===== config.mk =====
export PLATFORM = ihp-sg13g2
export DESIGN_NAME = mux7x1_using2x1_dut
export DESIGN_NICKNAME = d
export VERILOG_FILES = /design/src/rtl/mux_tree_pkg.sv /design/src/rtl/mux2x1.sv /design/src/rtl/mux7x1_using2x1_dut.sv
export SDC_FILE = /design/constraint.sdc
export NUM_CORES = 1
export LEC_CHECK = 0
export ABC_AREA = 1
export BUFFER_PORTS_ARGS = -buffer_cell sg13g2_buf_2
export CORE_AREA = 20 20 83 86
export CTS_BUF_LIST = sg13g2_buf_4 sg13g2_buf_8
export DETAILED_ROUTE_END_ITERATION = 7
export DIE_AREA = 0 0 103 106
export GPL_TIMING_DRIVEN = 0
export MAX_ROUTING_LAYER = Metal4
export SLEW_MARGIN = 20
export SYNTH_ARGS = -nofsm -noshare
export SYNTH_HDL_FRONTEND = slang
export SYNTH_HIERARCHICAL = 1
export SYNTH_SLANG_ARGS = --single-unit

===== constraint.sdc =====
create_clock -name clk -period 0.8 [get_ports clk]
set_input_delay 0.08 -clock clk [delete_from_list [all_inputs] [get_ports clk]]
set_output_delay 0.08 -clock clk [all_outputs]
set_load 0.02 [all_outputs]

===== src/rtl/mux_tree_pkg.sv =====
// Shared constants for the 7:1 mux tree built from 2:1 cells.
package mux_tree_pkg;

  localparam int N_IN    = 7;  // data lanes
  localparam int N_NODES = 5;  // observable internal tree nodes
  localparam int SEL_W   = 3;  // select width, one bit per tree level

  // Node slots in the packed debug output y.
  localparam int NODE_L1_0 = 0;  // s[0] ? i1 : i0
  localparam int NODE_L1_1 = 1;  // s[0] ? i3 : i2
  localparam int NODE_L1_2 = 2;  // s[0] ? i5 : i4
  localparam int NODE_L2_0 = 3;  // s[1] ? n1 : n0
  localparam int NODE_L2_1 = 4;  // s[1] ? i6 : n2

endpackage


===== src/rtl/mux2x1.sv =====
// Single 2:1 select cell, the only building block of the mux tree.
module mux2x1 #(
  parameter int DW = 1
) (
  input  logic [DW-1:0] a,
  input  logic [DW-1:0] b,
  input  logic          sel,
  output logic [DW-1:0] o
);

  // Pure select: b when sel is high, otherwise a.
  always_comb begin
    o = sel ? b : a;
  end

endmodule


===== src/rtl/mux7x1_using2x1_dut.sv =====
// 7:1 mux as a three-level tree of six 2:1 cells, with the five internal
// nodes and the final selection registered for observation.
// Lane 6 bypasses level 1, so s=6 and s=7 both select i6.
module mux7x1_using2x1_dut
  import mux_tree_pkg::*;
#(
  parameter int DW = 1
) (
  input  logic                  clk,
  input  logic                  rst,
  input  logic [N_IN*DW-1:0]    i,
  input  logic [SEL_W-1:0]      s,
  output logic [N_NODES*DW-1:0] y,
  output logic [DW-1:0]         Y
);

  logic [DW-1:0]         node [N_NODES];
  logic [DW-1:0]         final_d;
  logic [N_NODES*DW-1:0] nodes_d;
  logic [N_NODES*DW-1:0] nodes_q;
  logic [DW-1:0]         final_q;

  // Level 1: pair up lanes 0..5 under s[0].
  genvar gi;
  generate
    for (gi = 0; gi < 3; gi++) begin : g_l1
      mux2x1 #(.DW(DW)) u_cell (
        .a   (i[(2*gi)*DW +: DW]),
        .b   (i[(2*gi+1)*DW +: DW]),
        .sel (s[0]),
        .o   (node[NODE_L1_0+gi])
      );
    end
  endgenerate

  // Level 2: combine the level-1 pairs; lane 6 joins here unmuxed.
  mux2x1 #(.DW(DW)) u_l2_0 (
    .a   (node[NODE_L1_0]),
    .b   (node[NODE_L1_1]),
    .sel (s[1]),
    .o   (node[NODE_L2_0])
  );

  mux2x1 #(.DW(DW)) u_l2_1 (
    .a   (node[NODE_L1_2]),
    .b   (i[6*DW +: DW]),
    .sel (s[1]),
    .o   (node[NODE_L2_1])
  );

  // Level 3: final choice between the lower and upper halves.
  mux2x1 #(.DW(DW)) u_l3 (
    .a   (node[NODE_L2_0]),
    .b   (node[NODE_L2_1]),
    .sel (s[2]),
    .o   (final_d)
  );

  // Pack nodes n0..n4 into the debug vector, n0 in the low slice.
  generate
    for (gi = 0; gi < N_NODES; gi++) begin : g_pack
      assign nodes_d[gi*DW +: DW] = node[gi];
    end
  endgenerate

  // Output registers: load every cycle, cleared by synchronous reset.
  always_ff @(posedge clk) begin
    if (rst) begin
      nodes_q <= '0;
      final_q <= '0;
    end else begin
      nodes_q <= nodes_d;
      final_q <= final_d;
    end
  end

  assign y = nodes_q;
  assign Y = final_q;

endmodule


Word-level counts from Yosys, hierarchy flattened:

Index checks and enable logic that the tools add are counted.

* output and inout bits: 6
* word-level logic and storage cells: 8
* input port bits: 12
* bits in registers: 6

* multiplexer cells: 6

Operators by type and width (count)
* 1-bit two-way mux: 6

Logic depth before layout (Yosys ltp):

Gate-level depths: netlist of run 1.

* depth after elaboration: 3
* depth in mapped cells: 9
* mapped depth without buffers: 9

Cells and area by module:

The synthesis of run 1 kept the hierarchy.

Modules (own cells, without submodules)
* mux7x1_using2x1_dut: cells an instance 19, seq. area each 293.9 um^2, times used 1, area an instance 399.2 um^2
* mux2x1: cells an instance 4, seq. area each 0.0 um^2, times used 6, area an instance 39.9 um^2

Least setup slack after synthesis of run 1:

OpenSTA, ideal clock, no wires.

* path kind: input to register
* start: input port s[0]
* end: register final_q (netlist: Y)
* path buffers: 0
* data arrival time: 394 ps
* data required time: 683 ps
* cell stages on the path: 9
* library setup time: 117 ps
* slack: 289 ps
* cell sequence: inv_2 -> nand2_2 -> nand2_2 -> nand2_2 -> nand2_2 -> nand2_2 -> nand2_2 -> inv_1 -> nor2_2

RTL lines
* start: declaration: line mux7x1_using2x1_dut.sv:12 `input logic [SEL_W-1:0] s,`
* end signal: assignment: line mux7x1_using2x1_dut.sv:73 `final_q <= final_d;`
* end: declaration: line mux7x1_using2x1_dut.sv:21 `logic [DW-1:0] final_q;`

Worst setup path in the final report of run 1:

* start: register nodes_q[3] (netlist: y[3])
* end: output port y[3]

RTL lines
* start: declaration: line mux7x1_using2x1_dut.sv:20 `logic [N_NODES*DW-1:0] nodes_q;`
* start signal: assignment: line mux7x1_using2x1_dut.sv:72 `nodes_q <= nodes_d;`
* end: declaration: line mux7x1_using2x1_dut.sv:13 `output logic [N_NODES*DW-1:0] y,`

No word-level cell between the ends.

==> results of run 1 <==
logic make-up (layout without fill, tap and decap cells):
logic type | Yosys count | after routing | share of synthesized area [%]
other | 1 | 6 | 1.136
DFF | 6 | 6 | 46.02
and+or+nand+nor | 24 | 24 | 40.91
buffers and inverters | 12 | 32 | 11.93
final timing paths:
kind,startpoint,end,cells past startpoint
worst min-delay path,rst,y[0],2
worst max-delay path,y[3],y[3],1
layer usage:
layer | GRT usage [%] | vias to the layer above
Metal3 | 2.897 | 0
Metal5 | - | -
Metal4 | 0 | 0
Metal1 | - | 166
Metal2 | 4.414 | 90
cell usage in the layout, fill, tap and decap left out:
| master | count |
|---|---|
| buf_4 | 3 |
| inv_1 | 6 |
| nor2_2 | 6 |
| nand2_2 | 18 |
| inv_2 | 6 |
| buf_2 | 17 |
| dfrbpq_1 | 6 |
| tiehi | 6 |
state kept, by name (all words and copies together), names as in the netlist:
signal,flops
Y,1
y,5
layout make-up:
| type | instances | share of cell area, % |
|---|---|---|
| Clock buffer | 3 | 4.990 |
| Inverter | 12 | 8.732 |
| Multi-Input combinational cell | 24 | 29.94 |
| Sequential cell | 6 | 33.68 |
| Tie cell | 6 | 4.990 |
| Timing Repair Buffer | 17 | 17.67 |
where the power goes:
| group | total [mW] | switching (mW) | internal, mW |
|---|---|---|---|
| registers | 0.430 | 0.00276 | 0.427 |
| clock network | 0.203 | 0.0665 | 0.136 |
| logic | 0.107 | 0.0619 | 0.0452 |
| total | 0.740 | 0.131 | 0.609 |
metrics by stage:
stage	setup WS [ns]	hold WS (ns)	area (µm²)	utilization (%)
finish	0.2946	0.1053	872.7	23.13
floorplan	0.2886	0.1336	675.0	-
CTS	0.2861	0.1061	872.7	23.13
detailed placement	0.1214	0.2722	829.2	21.97
global placement	0.1277	0.2708	829.2	21.97
global route	0.2095	0.1069	872.7	23.13
Yosys cell counts (all sizes together):
cell    number  area [µm²]
dfrbpq       6       293.9
nor2         6       65.32
nand2       18       196.0
inv         12       76.20
tiehi        1       7.258
==> results_dict.tcl, run 1 <==
set metrics [dict create \
    initial_utilization_pct 16.92 \
    route.metal3.wl_um 594 \
    drv_fanout 0 \
    via_per_inst 3.765 \
    root_buffer "buf_4" \
    postRouteAntennaNets 0 \
    post-cts-setup-buffers 0 \
    finalPower_mw 0.7404 \
    cp_top_family "flip-flops" \
    drt_iter0_drc 14 \
    yosys_warnings 9 \
    rows 16 \
    placed_cells_incl_taps 65 \
    p_leak_nw 182.9 \
    grt_max_degree 7 \
    synthCells 43 \
    path_clk_slew_ns 0.03 \
    setup_viol 0 \
    worstPathMaxFanout 1 \
    multi_input_area_um2 261.3 \
    grt.overflow.total 0 \
    grt_first_pass_wirelength_mm 1.936 \
    worst-slew-pin-transition_ns 0.09308 \
    coreArea_um2 3774 \
    drt-total-wl_mm 1.192 \
    cts_max_path_buffers 2 \
    clock_sinks 6 \
    wl_metal4_um 0 \
    port_buffers 17 \
    first_pass_iters 3 \
    grt_setup_unrepaired "false" \
    ios 18 \
    tns_ns 0 \
    antenna_found_initial 0 \
    cts_buffers 3 \
    drv_cap 0 \
    crit_chain "buf_2" \
    crit_buf_inv 1 \
    p_per_area_nw_per_um2 848.4 \
    drive_gt1_share_pct 73.53 \
    ir_drop_mv 1.311 \
    start_kind "register" \
    ctsResizeCount 0 \
    tapCellCount 0 \
    htreeDepth 1 \
    relSlewSlack_pct 96.29 \
    hold_viol 0 \
    required_ns 0.72 \
    grt_usage_pct 2.491 \
    finalCritPeriodShare_pct 63.18 \
    gp_congestion 0.6064 \
    max_stage_delay_ns 0.17 \
    finalNonFillerCells 68 \
    ys_ff_latch 6 \
    synth_area_um2 638.7 \
    min_period_ns 0.5054 \
    status "completed" \
    fp.dieW_um 103 \
    cp.arrival_ns 0.43 \
    hold_path_class "in -> reg" \
    regArea_um2 293.9 \
    cts_tree "done" \
    die_h_um 106 \
    hold_buffers 0 \
    wl_metal2_um 597 \
    cp_slowest_cell "dfrbpq_1" \
    fin_nets 82 \
    syn_area_per_cell_um2 14.85 \
    dieArea_um2 10920 \
    drv_slew 0 \
    dp_hpwl_mm 1.086 \
    grt_pass1_vias 332 \
    fill_cells 281 \
    synth-seq-area-share_pct 46.02 \
    vias 256 \
    yosys.cell_types.count 6 \
    end_kind "primary output" \
    antenna_cells 0 \
    top_layer "Metal3" \
    path_class "reg -> out" \
    max_freq_mhz 1979 \
    wl_per_cell_um 17.53 \
    drc_errors 0 \
    syn_to_final_growth_pct 36.65 \
]
No activity file was read; power rests on OpenSTA's default activity.
==> run 2: changes to the inputs <==
Settings changed: ABC_AREA 1 to 0.
==> run 2 against run 1 <==
  * Sequential share of layout area up 8.4 points
  * Non-clock buffer count unchanged
  * Area after synthesis down 27%
  * Highest routed layer unchanged
  * Clock power about the same
  * Utilization down 4.6 points
  * Critical path depth up 4
  * Combinational power down 16%
  * Clock-buffer cell count unchanged
  * Synthesized cell count down 56%
  * Hold slack worse by 0.035 ns
  * First-iteration DRC count down 43%
  * Flip-flop and latch count unchanged
==> results_dict.tcl, run 2 <==
set metrics [dict create \
    status "completed" \
    layout.cells.most_common "buf_2" \
    coreArea_um2 3774 \
    cp_top_family "multiplexers" \
    yosys_warnings 9 \
    crit_chain "buf_2, mux2_1, mux2_1, mux2_1, nor2b_1" \
    grt_usage_pct 2.152 \
    postRouteAntennaNets 0 \
    p_per_area_nw_per_um2 1035 \
    root_buffer "buf_4" \
    synth_common_cells "6 x dfrbpq_1, 6 x mux2_1, 6 x nor2b_1, 1 x tiehi" \
    synth_top_area_share_pct 63.28 \
    via_per_inst 4.795 \
    syn_area_per_cell_um2 24.45 \
    hold_buffers 0 \
    end_kind "register" \
    grt.overflow.total 0 \
    fill_cells 277 \
    p_int_mw 0.6162 \
    ys_ff_latch 6 \
    switching_power_mw 0.1069 \
    min_from "rst" \
    port_buffers 17 \
    cts_max_path_buffers 2 \
    holdPathStages 2 \
    holdPathEnd "y[3]" \
    antenna_cells 0 \
    cts_buffers 3 \
    drt_iter0_drc 8 \
    finalInstanceArea_um2 698.5 \
    wl_metal2_um 347 \
    path_clk_slew_ns 0.03 \
    fin_nets 58 \
    top_layer "Metal3" \
    ys_top_cells_by_area "dfrbpq_1 63%, mux2_1 23%, nor2b_1 12%, tiehi 1.6%" \
    wl_metal4_um 0 \
    drv_cap 0 \
    tns_ns 0 \
    ctsResizeCount 0 \
    start_kind "input pin" \
    synth-seq-area-share_pct 63.28 \
    grt_setup_unrepaired "false" \
    relSlewSlack_pct 97.67 \
    drv_slew 0 \
    wl_per_cell_um 23.95 \
    power_frac_seq_pct 59.7 \
    max_stage_delay_ns 0.18 \
    finalCritPeriodShare_pct 75.85 \
    yosys_most_used_dff "dfrbpq_1" \
    worstPathMaxFanout 3 \
    drv_fanout 0 \
    required_ns 0.84 \
    drc_errors 0 \
    rows 16 \
    hold_viol 0 \
    power_frac_comb_pct 12.4 \
    clkPwrFrac_pct 28.0 \
    grt_max_degree 7 \
    dieArea_um2 10920 \
    first_pass_iters 2 \
    tapCellCount 0 \
    cp.arrival_ns 0.65 \
    die_h_um 106 \
    hold_path_class "in -> reg" \
    min_period_ns 0.6068 \
    cts_tree "done" \
    grt_pass1_vias 257 \
    post-cts-setup-buffers 0 \
    largest_reg_flops 5 \
    ir_drop_mv 1.415 \
    route.metal3.wl_um 707 \
    path_class "in -> reg" \
    drive_gt1_share_pct 45.45 \
    worst-slew-pin-transition_ns 0.05850 \
    swShare_pct 14.78 \
    fp.dieW_um 103 \
    setup_viol 0 \
    vias 211 \
    max_freq_mhz 1648 \
    synth_top_cell_by_area "dfrbpq_1" \
    crit_buf_inv 1 \
    synth_area_um2 464.5 \
    multi_input_area_um2 163.3 \
    drt-total-wl_mm 1.054 \
    antenna_found_initial 0 \
    placed_area_um2 655.0 \
    ios 18 \
    cp_common_cell "mux2_1" \
    final_cell_mix "17 x buf_2, 6 x dfrbpq_1, 6 x tiehi, 6 x nor2b_1, 6 x mux2_1" \
    cp_slowest_cell "mux2_1" \
    final_util_pct 18.51 \
    gp_congestion 0.7142 \
    p_leak_nw 194.4 \
    synthCells 19 \
    clock_sinks 6 \
    yosys.cell_types.count 4 \
    grt_first_pass_wirelength_mm 1.612 \
    initial_utilization_pct 12.31 \
    syn_to_final_growth_pct 50.39 \
    htreeDepth 1 \
    regArea_um2 293.9 \
]
-- run 2: final cells by class --
class,count,share of cell area (%)
sequential,6,42.08
tie,6,6.234
clock buffer,3,6.234
multi-input combinational,12,23.38
timing repair buffer,17,22.08
-- run 2: cells by family after synthesis --
kind of cell | Yosys count | synth area share, %
flops | 6 | 63.28
mux | 6 | 23.44
simple gates | 6 | 11.72
other cells | 1 | 1.563
-- run 2: through the flow --
stage / cells / hold WS (ns) / power [mW] / worst slack [ns]
final: 44 / 0.07008 / 0.7232 / 0.1932
after global routing: 44 / 0.07115 / 0.7484 / 0.1541
after CTS: 44 / 0.06985 / 0.7283 / 0.1936
after detailed placement: 41 / 0.2345 / 0.5248 / 0.02762
after global placement: 41 / 0.2348 / 0.5232 / 0.04049
after floorplan: 24 / 0.1328 / 0.4828 / 0.1636
-- run 2: metal layers --
metal | global-route usage [%] | vias up
Metal1 | - | 112
Metal2 | 2.759 | 99
Metal3 | 3.259 | 0
Metal4 | 0 | 0
Metal5 | - | -
-- run 2: how the worst max path moves through the flow --
| stage | endpoint | slack, ns | depth (start not counted) | start |
|---|---|---|---|---|
| CTS | Y | 0.19 | 5 | s[0] |
| global placement | Y | 0.04 | 5 | s[0] |
| floorplan | Y | 0.16 | 4 | s[0] |
| global route | Y | 0.15 | 5 | s[0] |
| detailed placement | Y | 0.03 | 5 | s[0] |
| finish | Y | 0.19 | 5 | s[0] |
-- run 2: power groups by stage --
stage / Combinational, mW / Clock [mW] / Sequential (mW)
after global placement: 0.0884 / 0 / 0.435
after global routing: 0.0973 / 0.218 / 0.433
after detailed placement: 0.0901 / 0 / 0.435
after floorplan: 0.0354 / 0 / 0.447
after CTS: 0.0902 / 0.207 / 0.432
final: 0.0894 / 0.202 / 0.432
